$ cat src/rtl/ps2_pkg.sv
// Shared types and constants for the PS/2 receive path.
package ps2_pkg;
  typedef enum logic [1:0] {IDLE, DATA, PARITY, STOP} state_t;

  localparam int   PS2_DATA_BITS  = 8;
  localparam logic PS2_IDLE_LEVEL = 1'b1;

  // Odd parity: data byte plus parity bit must hold an odd number of ones.
  function automatic logic odd_parity_ok(input logic [7:0] b, input logic p);
    return ^{b, p};
  endfunction
endpackage

$ cat src/rtl/ps2_input_filter.sv
// Two-flop synchroniser followed by a run-length glitch filter on one PS/2 line.
module ps2_input_filter
  import ps2_pkg::*;
#(
  parameter int FILTER_LEN = 4
) (
  input  logic clk,
  input  logic rst_n,
  input  logic raw,
  output logic filt
);
  localparam int CW = $clog2(FILTER_LEN + 1);

  logic          s1, s2;
  logic [CW-1:0] cnt;

  // cnt counts consecutive synchronised samples that disagree with filt.
  always_ff @(posedge clk or negedge rst_n) begin
    if (!rst_n) begin
      s1   <= PS2_IDLE_LEVEL;
      s2   <= PS2_IDLE_LEVEL;
      filt <= PS2_IDLE_LEVEL;
      cnt  <= '0;
    end else begin
      s1 <= raw;
      s2 <= s1;
      if (s2 == filt) begin
        cnt <= '0;
      end else if (cnt == CW'(FILTER_LEN - 1)) begin
        filt <= s2;
        cnt  <= '0;
      end else begin
        cnt <= cnt + 1'b1;
      end
    end
  end
endmodule

$ cat src/rtl/ps2_rx_fifo.sv
// PS/2 device-to-host receiver: filtered inputs, frame FSM with parity/stop/timeout
// checks, show-ahead receive FIFO and sticky error flags with interrupt.
module ps2_rx_fifo
  import ps2_pkg::*;
#(
  parameter int FILTER_LEN     = 4,
  parameter int FIFO_DEPTH     = 8,
  parameter int TIMEOUT_CYCLES = 20000
) (
  input  logic                            clk,
  input  logic                            rst_n,
  input  logic                            ps2_clk,
  input  logic                            ps2_data,
  input  logic                            rd_en,
  input  logic                            int_clear,
  output logic [7:0]                      data,
  output logic                            valid,
  output logic [$clog2(FIFO_DEPTH+1)-1:0] count,
  output logic                            irq,
  output logic                            parity_err,
  output logic                            frame_err,
  output logic                            overflow
);
  localparam int AW = $clog2(FIFO_DEPTH);
  localparam int CW = $clog2(FIFO_DEPTH + 1);
  localparam int TW = $clog2(TIMEOUT_CYCLES + 1);

  logic clk_f, dat_f, clk_q, fall;

  ps2_input_filter #(.FILTER_LEN(FILTER_LEN)) u_clk_filt (
    .clk(clk), .rst_n(rst_n), .raw(ps2_clk), .filt(clk_f));
  ps2_input_filter #(.FILTER_LEN(FILTER_LEN)) u_dat_filt (
    .clk(clk), .rst_n(rst_n), .raw(ps2_data), .filt(dat_f));

  assign fall = clk_q & ~clk_f;

  state_t          state, nstate;
  logic [2:0]      bit_cnt;
  logic [7:0]      shreg;
  logic            par_bit;
  logic [TW-1:0]   tcnt;
  logic            timeout, push, perr_set, ferr_set;

  assign timeout = (state != IDLE) && !fall && (tcnt == TW'(TIMEOUT_CYCLES - 1));

  always_comb begin
    nstate   = state;
    push     = 1'b0;
    perr_set = 1'b0;
    ferr_set = 1'b0;
    if (timeout) begin
      nstate   = IDLE;
      ferr_set = 1'b1;
    end else if (fall) begin
      case (state)
        IDLE:   if (!dat_f) nstate = DATA;
        DATA:   if (bit_cnt == 3'(PS2_DATA_BITS - 1)) nstate = PARITY;
        PARITY: nstate = STOP;
        STOP: begin
          nstate = IDLE;
          // Parity is judged before the stop bit.
          if (!odd_parity_ok(shreg, par_bit)) perr_set = 1'b1;
          else if (dat_f)                     push     = 1'b1;
          else                                ferr_set = 1'b1;
        end
        default: nstate = IDLE;
      endcase
    end
  end

  always_ff @(posedge clk or negedge rst_n) begin
    if (!rst_n) begin
      state   <= IDLE;
      clk_q   <= PS2_IDLE_LEVEL;
      bit_cnt <= '0;
      shreg   <= '0;
      par_bit <= 1'b0;
      tcnt    <= '0;
    end else begin
      state <= nstate;
      clk_q <= clk_f;
      if (fall) begin
        case (state)
          IDLE:    bit_cnt <= '0;
          DATA: begin
            shreg   <= {dat_f, shreg[7:1]};
            bit_cnt <= bit_cnt + 1'b1;
          end
          PARITY:  par_bit <= dat_f;
          default: ;
        endcase
      end
      if (state == IDLE || fall || timeout) tcnt <= '0;
      else                                  tcnt <= tcnt + 1'b1;
    end
  end

  // Receive FIFO
  logic [7:0]    mem [FIFO_DEPTH];
  logic [AW-1:0] wptr, rptr;
  logic          pop, full, do_push, ovf_set;

  assign valid   = (count != '0);
  assign full    = (count == CW'(FIFO_DEPTH));
  assign pop     = rd_en & valid;
  assign do_push = push & (~full | pop);
  assign ovf_set = push & full & ~pop;
  assign data    = valid ? mem[rptr] : 8'h00;

  always_ff @(posedge clk) begin
    if (do_push) mem[wptr] <= shreg;
  end

  always_ff @(posedge clk or negedge rst_n) begin
    if (!rst_n) begin
      wptr       <= '0;
      rptr       <= '0;
      count      <= '0;
      irq        <= 1'b0;
      parity_err <= 1'b0;
      frame_err  <= 1'b0;
      overflow   <= 1'b0;
    end else begin
      if (do_push) wptr <= wptr + 1'b1;
      if (pop)     rptr <= rptr + 1'b1;
      case ({do_push, pop})
        2'b10:   count <= count + 1'b1;
        2'b01:   count <= count - 1'b1;
        default: ;
      endcase
      // Set events win over a coincident clear.
      parity_err <= perr_set | (parity_err & ~int_clear);
      frame_err  <= ferr_set | (frame_err & ~int_clear);
      overflow   <= ovf_set  | (overflow & ~int_clear);
      irq        <= do_push | perr_set | ferr_set | ovf_set | (irq & ~int_clear);
    end
  end
endmodule

$ cat config.mk
export PLATFORM = ihp-sg13g2
export DESIGN_NAME = ps2_rx_fifo
export DESIGN_NICKNAME = d
export VERILOG_FILES = /design/src/rtl/ps2_pkg.sv /design/src/rtl/ps2_input_filter.sv /design/src/rtl/ps2_rx_fifo.sv
export SDC_FILE = /design/constraint.sdc
export NUM_CORES = 1
export LEC_CHECK = 0
export BUFFER_PORTS_ARGS = -buffer_cell sg13g2_buf_4
export CAP_MARGIN = 20
export CORE_MARGIN = 20
export CORE_UTILIZATION = 54
export CTS_CLUSTER_SIZE = 6
export DETAILED_ROUTE_END_ITERATION = 7
export GPL_TIMING_DRIVEN = 0
export HOLD_SLACK_MARGIN = 0.1
export PLACE_DENSITY = 0.83
export SETUP_SLACK_MARGIN = 0.4
export SYNTH_ARGS = -nofsm -noshare
export SYNTH_HDL_FRONTEND = slang
export SYNTH_HIERARCHICAL = 1
export SYNTH_SLANG_ARGS = --single-unit
$ cat constraint.sdc
create_clock -name clk -period 1.6 [get_ports clk]
set_clock_uncertainty 0.1 [all_clocks]
set_input_delay 0.16 -clock clk [delete_from_list [all_inputs] [get_ports clk]]
set_output_delay 0.16 -clock clk [all_outputs]
set_load 0.1 [all_outputs]
==> results of run 1 <==
[worst min-delay path: stages]
cell,delay (ns)
dlygate4sd3_1,0.35
buf_4,0.08
inv_1,0.02
[worst min-delay path by stage]
stage / start / to / slack [ns] / cells past startpoint
floorplan: u_clk_filt/s1 / u_clk_filt/s2 / 0.08 / 0
CTS: ps2_clk / u_clk_filt/s1 / 0.11 / 3
global placement: u_clk_filt/s1 / u_clk_filt/s2 / 0.08 / 0
detailed placement: u_clk_filt/s1 / u_clk_filt/s2 / 0.08 / 0
global route: ps2_data / u_dat_filt/s1 / 0.10 / 3
finish: ps2_data / u_dat_filt/s1 / 0.13 / 3
[layout by cell type (no fill, tap or decap), types with 16 or more instances in the layout]
cell type and n:
buf_1 67, buf_4 50, buf_8 51, dfrbpq_1 106, inv_1 25, mux2_1 75, mux4_1 16, nor2_2 16
tiehi 64, xnor2_1 27
[timing repair]
| action | 4_1_cts | 5_1_grt |
|---|---|---|
| hold endpoints to repair | 16 | 1 |
| cloned | 0 | 0 |
| setup buffers | 34 | 18 |
| pin swaps | 27 | 21 |
| gates resized for setup | 92 | 41 |
| hold buffers | 7 | 1 |
| endpoints found under the setup margin | 111 | 109 |
[where the power goes]
part           switching [mW]  total (mW)  internal, mW
combinational            1.75        4.17          2.42
sequential              0.210        4.85          4.64
clock                   0.928        2.44          1.51
[state kept, by name, summed over array words and instances (netlist names), 3 cells and up]
register	cells
bit_cnt	3
count	4
mem	64
rptr	3
shreg	8
tcnt	15
u_clk_filt/cnt	3
u_dat_filt/cnt	3
wptr	3
[metal layers]
layer	vias to the layer above	wire [um]	global-route usage, %
Metal3	136	7210	11.2
Metal1	2070	-	-
Metal2	1961	11800	25.0
Metal5	-	51	0
Metal4	3	1100	0.0290
[through the flow]
step / utilization (%) / instances
after CTS: 74.0 / 664
final: 76.5 / 683
after detailed placement: 63.0 / 564
after global placement: 61.8 / 533
after floorplan: - / 511
after global routing: 76.5 / 683
[cells by family (layout without fill, tap and decap cells)]
family,after synthesis,after routing,synth area share (%)
mux,93,93,19.6
compound gates,27,27,2.57
simple gates,115,115,10.7
buf+inv,56,228,4.42
xor+xnor,36,36,5.11
other cells,1,64,0.0710
flops,120,120,57.5
[cell type report]
type / count / area (um^2) / share of cell area (%)
inverters: 19 / 122 / 0.875
clock inverters: 8 / 43.5 / 0.314
plain buffers: 37 / 637 / 4.59
tie cells: 64 / 464 / 3.35
clock buffers: 51 / 871 / 6.27
multi-input cells: 271 / 4070 / 29.3
repair buffers: 113 / 1770 / 12.8
flip-flops and latches: 120 / 5900 / 42.5
==> flow_summary_export.csv, run 1 <==
group,metric,value,unit
timing,slew_headroom,89.1,%
worst_setup_path,reg2regPathDepth,9,
worst_setup_path,slowest_delay,0.22,ns
final_layout,diodes,0,
clock_network,clk_latency,0.43,ns
yosys,synth_area_leader_cell,"dfrbpq_1",
worst_setup_path,worstPathRequired,1.80,ns
worst_setup_path,cp_cell_sequence,"buf_2 > buf_2 > and4_1 > buf_2 > nand3_1 > mux2_2 > nor4_2 > buf_8 > mux2_1",
pwr,leakagePower,402,nW
detailed_routing,drt_iter0_markers,361,
global_route,overflow,0,
global_route,antenna_found_initial,0,
floorplan,core_area,18200,um^2
worst_setup_path,crit_fanout,8,
worst_setup_path,critPathCapture,"mem[0][3]",
detailed_routing,drc,0,
global_route,grt_pass1_vias,4272,
detailed_routing,vias_per_cell,6.11,
timing,setup_ws,-0.111,ns
placement,place_hpwl,11.9,mm
pwr,vdd_drop_max,7.12,mV
worst_setup_path,r2r_end,"mem[0][3]",
yosys,ys_seq_elements,120,
global_route,grt_max_degree,17,
run_status,status,"finished with violations",
floorplan,die_height,178,um
clock_network,cts_buffer_depth,3,
yosys,syn-instance-count,448,
yosys,avgSynthCellArea,22.8,um^2
worst_setup_path,arrival,1.91,ns
worst_setup_path,start_kind,"flop",
yosys,synth.area.top_cells,"dfrbpq_1 57%, mux2_1 14%, mux4_1 6.0%",
yosys,yosysWarnings,5,
yosys,yosysSeqAreaShare,57.5,%
timing,fin_crit_sh,107,%
worst_setup_path,crit_cells,9,
detailed_routing,route.vias.total,4170,
global_route,grt_usage,8.63,%
timing,hold_ws,0.127,ns
timing,tightest_slew,0.273,ns
yosys,synth_most_common_cell,"dfrbpq_1",
worst_setup_path,cp-startpoint,"state[1]",
timing,drv_fanout,1,
floorplan,die_area,31500,um^2
clock_network,clkSinkCount,120,
timing,setup_viol,72,
clock_network,tritoncts,"done",
pwr,power_density,826,nW/um^2
timing,rsz0062_at_grt,"yes",
clock_network,cts_root_buf,"buf_4",
worst_setup_path,cp_slowest_cell,"mux2_2",
final_layout,fillers,650,
floorplan,initial_core_util,56.3,%
final_layout,drive_gt1_share,28.0,%
final_layout,fin_nets,681,
worst_setup_path,r2r_start,"state[1]",
pwr,p_total,11.5,mW
final_layout,fin_area,13900,um^2
timing,finalHoldViolCount,0,
final_layout,syn2layout_area_growth,35.8,%
run,cap_violations,0,
floorplan,rows,35,
yosys,synth_area,10200,um^2
clock_network,htree_levels,5,
timing,setup_tns,-4.29,ns
yosys,ys_types,31,
timing,finalMaxSlewViolations,0,
detailed_routing,dr.pass1.iters,4,
floorplan,ioPinCount,23,
run_status,violations,"fanout limit, setup timing",
worst_setup_path,cp.buffers_inverters,4,
detailed_routing,ant_nets,0,
worst_setup_path,ff2ff_setup_slack,-0.11,ns
placement,gp_congestion,0.464,
yosys,netlist_top_cells_count,"120 x dfrbpq_1, 77 x mux2_1, 27 x xnor2_1",
floorplan,fp.dieW,178,um
worst_setup_path,endpoint_kind,"flop",
placement,port_buffers,22,
yosys,synth_ff_type,"dfrbpq_1",
clock_network,cts_made_buffers,49,
global_route,grt_pass1_wl,30.5,mm
worst_setup_path,criticalPathCategory,"flop to flop",
clock_network,clk_pin_slew,0.04,ns
hold_path,hp-class,"input pin to flop",
worst_setup_path,critPathTopFamily,"simple AND/OR/NAND/NOR gates",
placement,pre_cts_ws,-0.397,ns
floorplan,tap_cells,0,
placement,placed_cell_area,11400,um^2
timing,fmax,0.584,GHz
detailed_routing,routed_wl,20.2,mm
yosys,yosysTopAreaCellShare,57.5,%
detailed_routing,wl_per_cell,29.5,um
worst_setup_path,crit_top_cell,"buf_2",
timing,period_needed,1.71,ns
Note: power is estimated with default switching activity, not from simulation.
==> inputs of run 2 (changes only) <==
Settings changed: SETUP_SLACK_MARGIN 0.4 to unset.
==> flow_summary_export.csv, run 2 (same netlist as run 1, synthesis figures left out) <==
group,metric,value,unit
clock_network,htree_levels,5,
clock_network,tritoncts,"done",
worst_setup_path,crit_top_cell,"buf_16",
worst_setup_path,start_kind,"flop",
final_layout,top_register,"mem",
timing,period_needed,1.66,ns
detailed_routing,dr.pass1.iters,4,
global_route,antenna_found_initial,0,
final_layout,final_util,71.4,%
detailed_routing,vias_per_cell,5.95,
pwr,switching_power,2.61,mW
detailed_routing,route.vias.total,3866,
floorplan,tap_cells,0,
detailed_routing,drt_iter0_markers,149,
global_route,grt_pass1_wl,28.1,mm
timing,drv_fanout,1,
pwr,power_density,802,nW/um^2
placement,port_buffers,22,
final_layout,layout_commonest_cell,"dfrbpq_1",
timing,tightest_slew,0.264,ns
final_layout,final_cell_mix,"111 x dfrbpq_1, 75 x mux2_1, 64 x tiehi",
floorplan,core_area,18200,um^2
run_status,status,"finished with violations",
placement,placed_cell_area,11300,um^2
worst_setup_path,endpoint_kind,"output port",
worst_setup_path,slowest_delay,0.22,ns
global_route,grt_pass1_vias,4181,
clock_network,cts_made_buffers,49,
hold_path,hp-class,"input pin to flop",
global_route,overflow,0,
placement,pre_cts_ws,-0.456,ns
clock_network,clk_pin_slew,0.04,ns
floorplan,fp.dieW,178,um
pwr,p_sw_share,25.1,%
worst_setup_path,arrival,1.40,ns
worst_setup_path,cp_slowest_cell,"mux4_1",
timing,finalHoldViolCount,0,
run_status,violations,"fanout limit, setup timing",
detailed_routing,routed_wl,18.0,mm
timing,fin_crit_sh,104,%
pwr,vdd_drop_max,19.7,mV
pwr,p_int,7.79,mW
global_route,grt_max_degree,17,
pwr,clockPowerShare,23.2,%
timing,slew_headroom,89.5,%
final_layout,fin_area,13000,um^2
clock_network,cts_buffer_depth,3,
final_layout,largestRegisters,"mem (64), tcnt (15), shreg (8)",
timing,fmax,0.603,GHz
timing,finalMaxSlewViolations,0,
worst_setup_path,worstPathRequired,1.34,ns
floorplan,ioPinCount,23,
pwr,leakagePower,439,nW
detailed_routing,drc,0,
worst_setup_path,cp_cell_sequence,"buf_16 > buf_16 > buf_16 > mux4_1 > nand2_2 > a21oi_2 > buf_8",
floorplan,initial_core_util,56.3,%
clock_network,clkSinkCount,120,
pwr,p_comb_share,29.9,%
final_layout,syn2layout_area_growth,26.7,%
timing,rsz0062_at_grt,"yes",
final_layout,diodes,0,
floorplan,die_area,31500,um^2
global_route,grt_usage,7.93,%
floorplan,die_height,178,um
worst_setup_path,crit_fanout,6,
detailed_routing,wl_per_cell,27.7,um
clock_network,cts_root_buf,"buf_4",
timing,setup_ws,-0.0583,ns
final_layout,largest_reg_flops,64,
worst_setup_path,criticalPathCategory,"flop to output port",
floorplan,rows,35,
pwr,p_seq_share,46.8,%
final_layout,drive_gt1_share,21.5,%
final_layout,fin_nets,649,
detailed_routing,ant_nets,0,
placement,place_hpwl,12.0,mm
run,cap_violations,0,
clock_network,clk_latency,0.42,ns
placement,gp_congestion,0.495,
timing,setup_viol,38,
[run 2: worst max-delay path: cells and delay by family, from the launching register on]
family | cells | cell delay [ns]
multiplexers | 1 | 0.22
AO/OA/AOI/OAI | 1 | 0.11
AND/OR/NAND/NOR | 1 | 0.07
buffers and inverters | 4 | 0.36
flip-flops | 1 | 0.21
[run 2: per-layer routing]
| metal | vias up | GRT usage, % | wire (um) |
|---|---|---|---|
| Metal4 | 0 | 0.0435 | 350 |
| Metal2 | 1785 | 20.5 | 10100 |
| Metal3 | 85 | 12.2 | 7560 |
| Metal5 | - | 0 | 0 |
| Metal1 | 1996 | - | - |
[run 2: path summary, 6_finish.rpt]
| kind | slack, ns | depth (start not counted) | startpoint | endpoint |
|---|---|---|---|---|
| min in group asynchronous | 0.36 | 3 | rst_n | wptr[2] |
| max | -0.06 | 7 | rptr[0] | data[3] |
| max reg2reg | -0.03 | 11 | u_clk_filt/filt | mem[7][0] |
| max in group asynchronous | 0.42 | 5 | rst_n | shreg[0] |
| min | 0.13 | 3 | ps2_data | u_dat_filt/s1 |
| min reg2reg | 0.18 | 2 | u_dat_filt/cnt[2] | u_dat_filt/cnt[2] |
[run 2: power groups by stage]
stage               clock (mW)  combinational (mW)  sequential (mW)
floorplan                    0                1.73             5.01
global placement             0                2.34             4.81
detailed placement           0                2.53             4.83
CTS                       2.42                3.07             4.83
global route              2.61                3.30             4.91
finish                    2.42                3.11             4.87
[run 2: repair_timing]
action	CTS	global route
gates resized for setup	69	17
setup buffers	21	10
hold buffers	7	1
setup endpoints to repair	80	82
endpoints found under the hold margin	16	1
pin swaps	12	10
[run 2: area by class of cell]
type	count	area (um^2)
flip-flops and latches	120	5890
fillers	702	5200
multi-input cells	271	3980
repair buffers	90	1240
clock buffers	50	864
tie cells	64	464
plain buffers	28	361
inverters	19	111
clock inverters	8	43.5
[run 2: per-stage QoR]
stage	hold slack, ns	setup TNS, ns	power [mW]	instances
2_1_floorplan	0.0836	0	6.74	511
3_3_place_gp	0.0861	-6.33	7.15	533
3_5_place_dp	0.0861	-25.26	7.37	564
4_1_cts	0.112	-0.610	10.3	645
5_1_grt	0.109	-5.70	10.8	650
6_report	0.126	-0.571	10.4	650
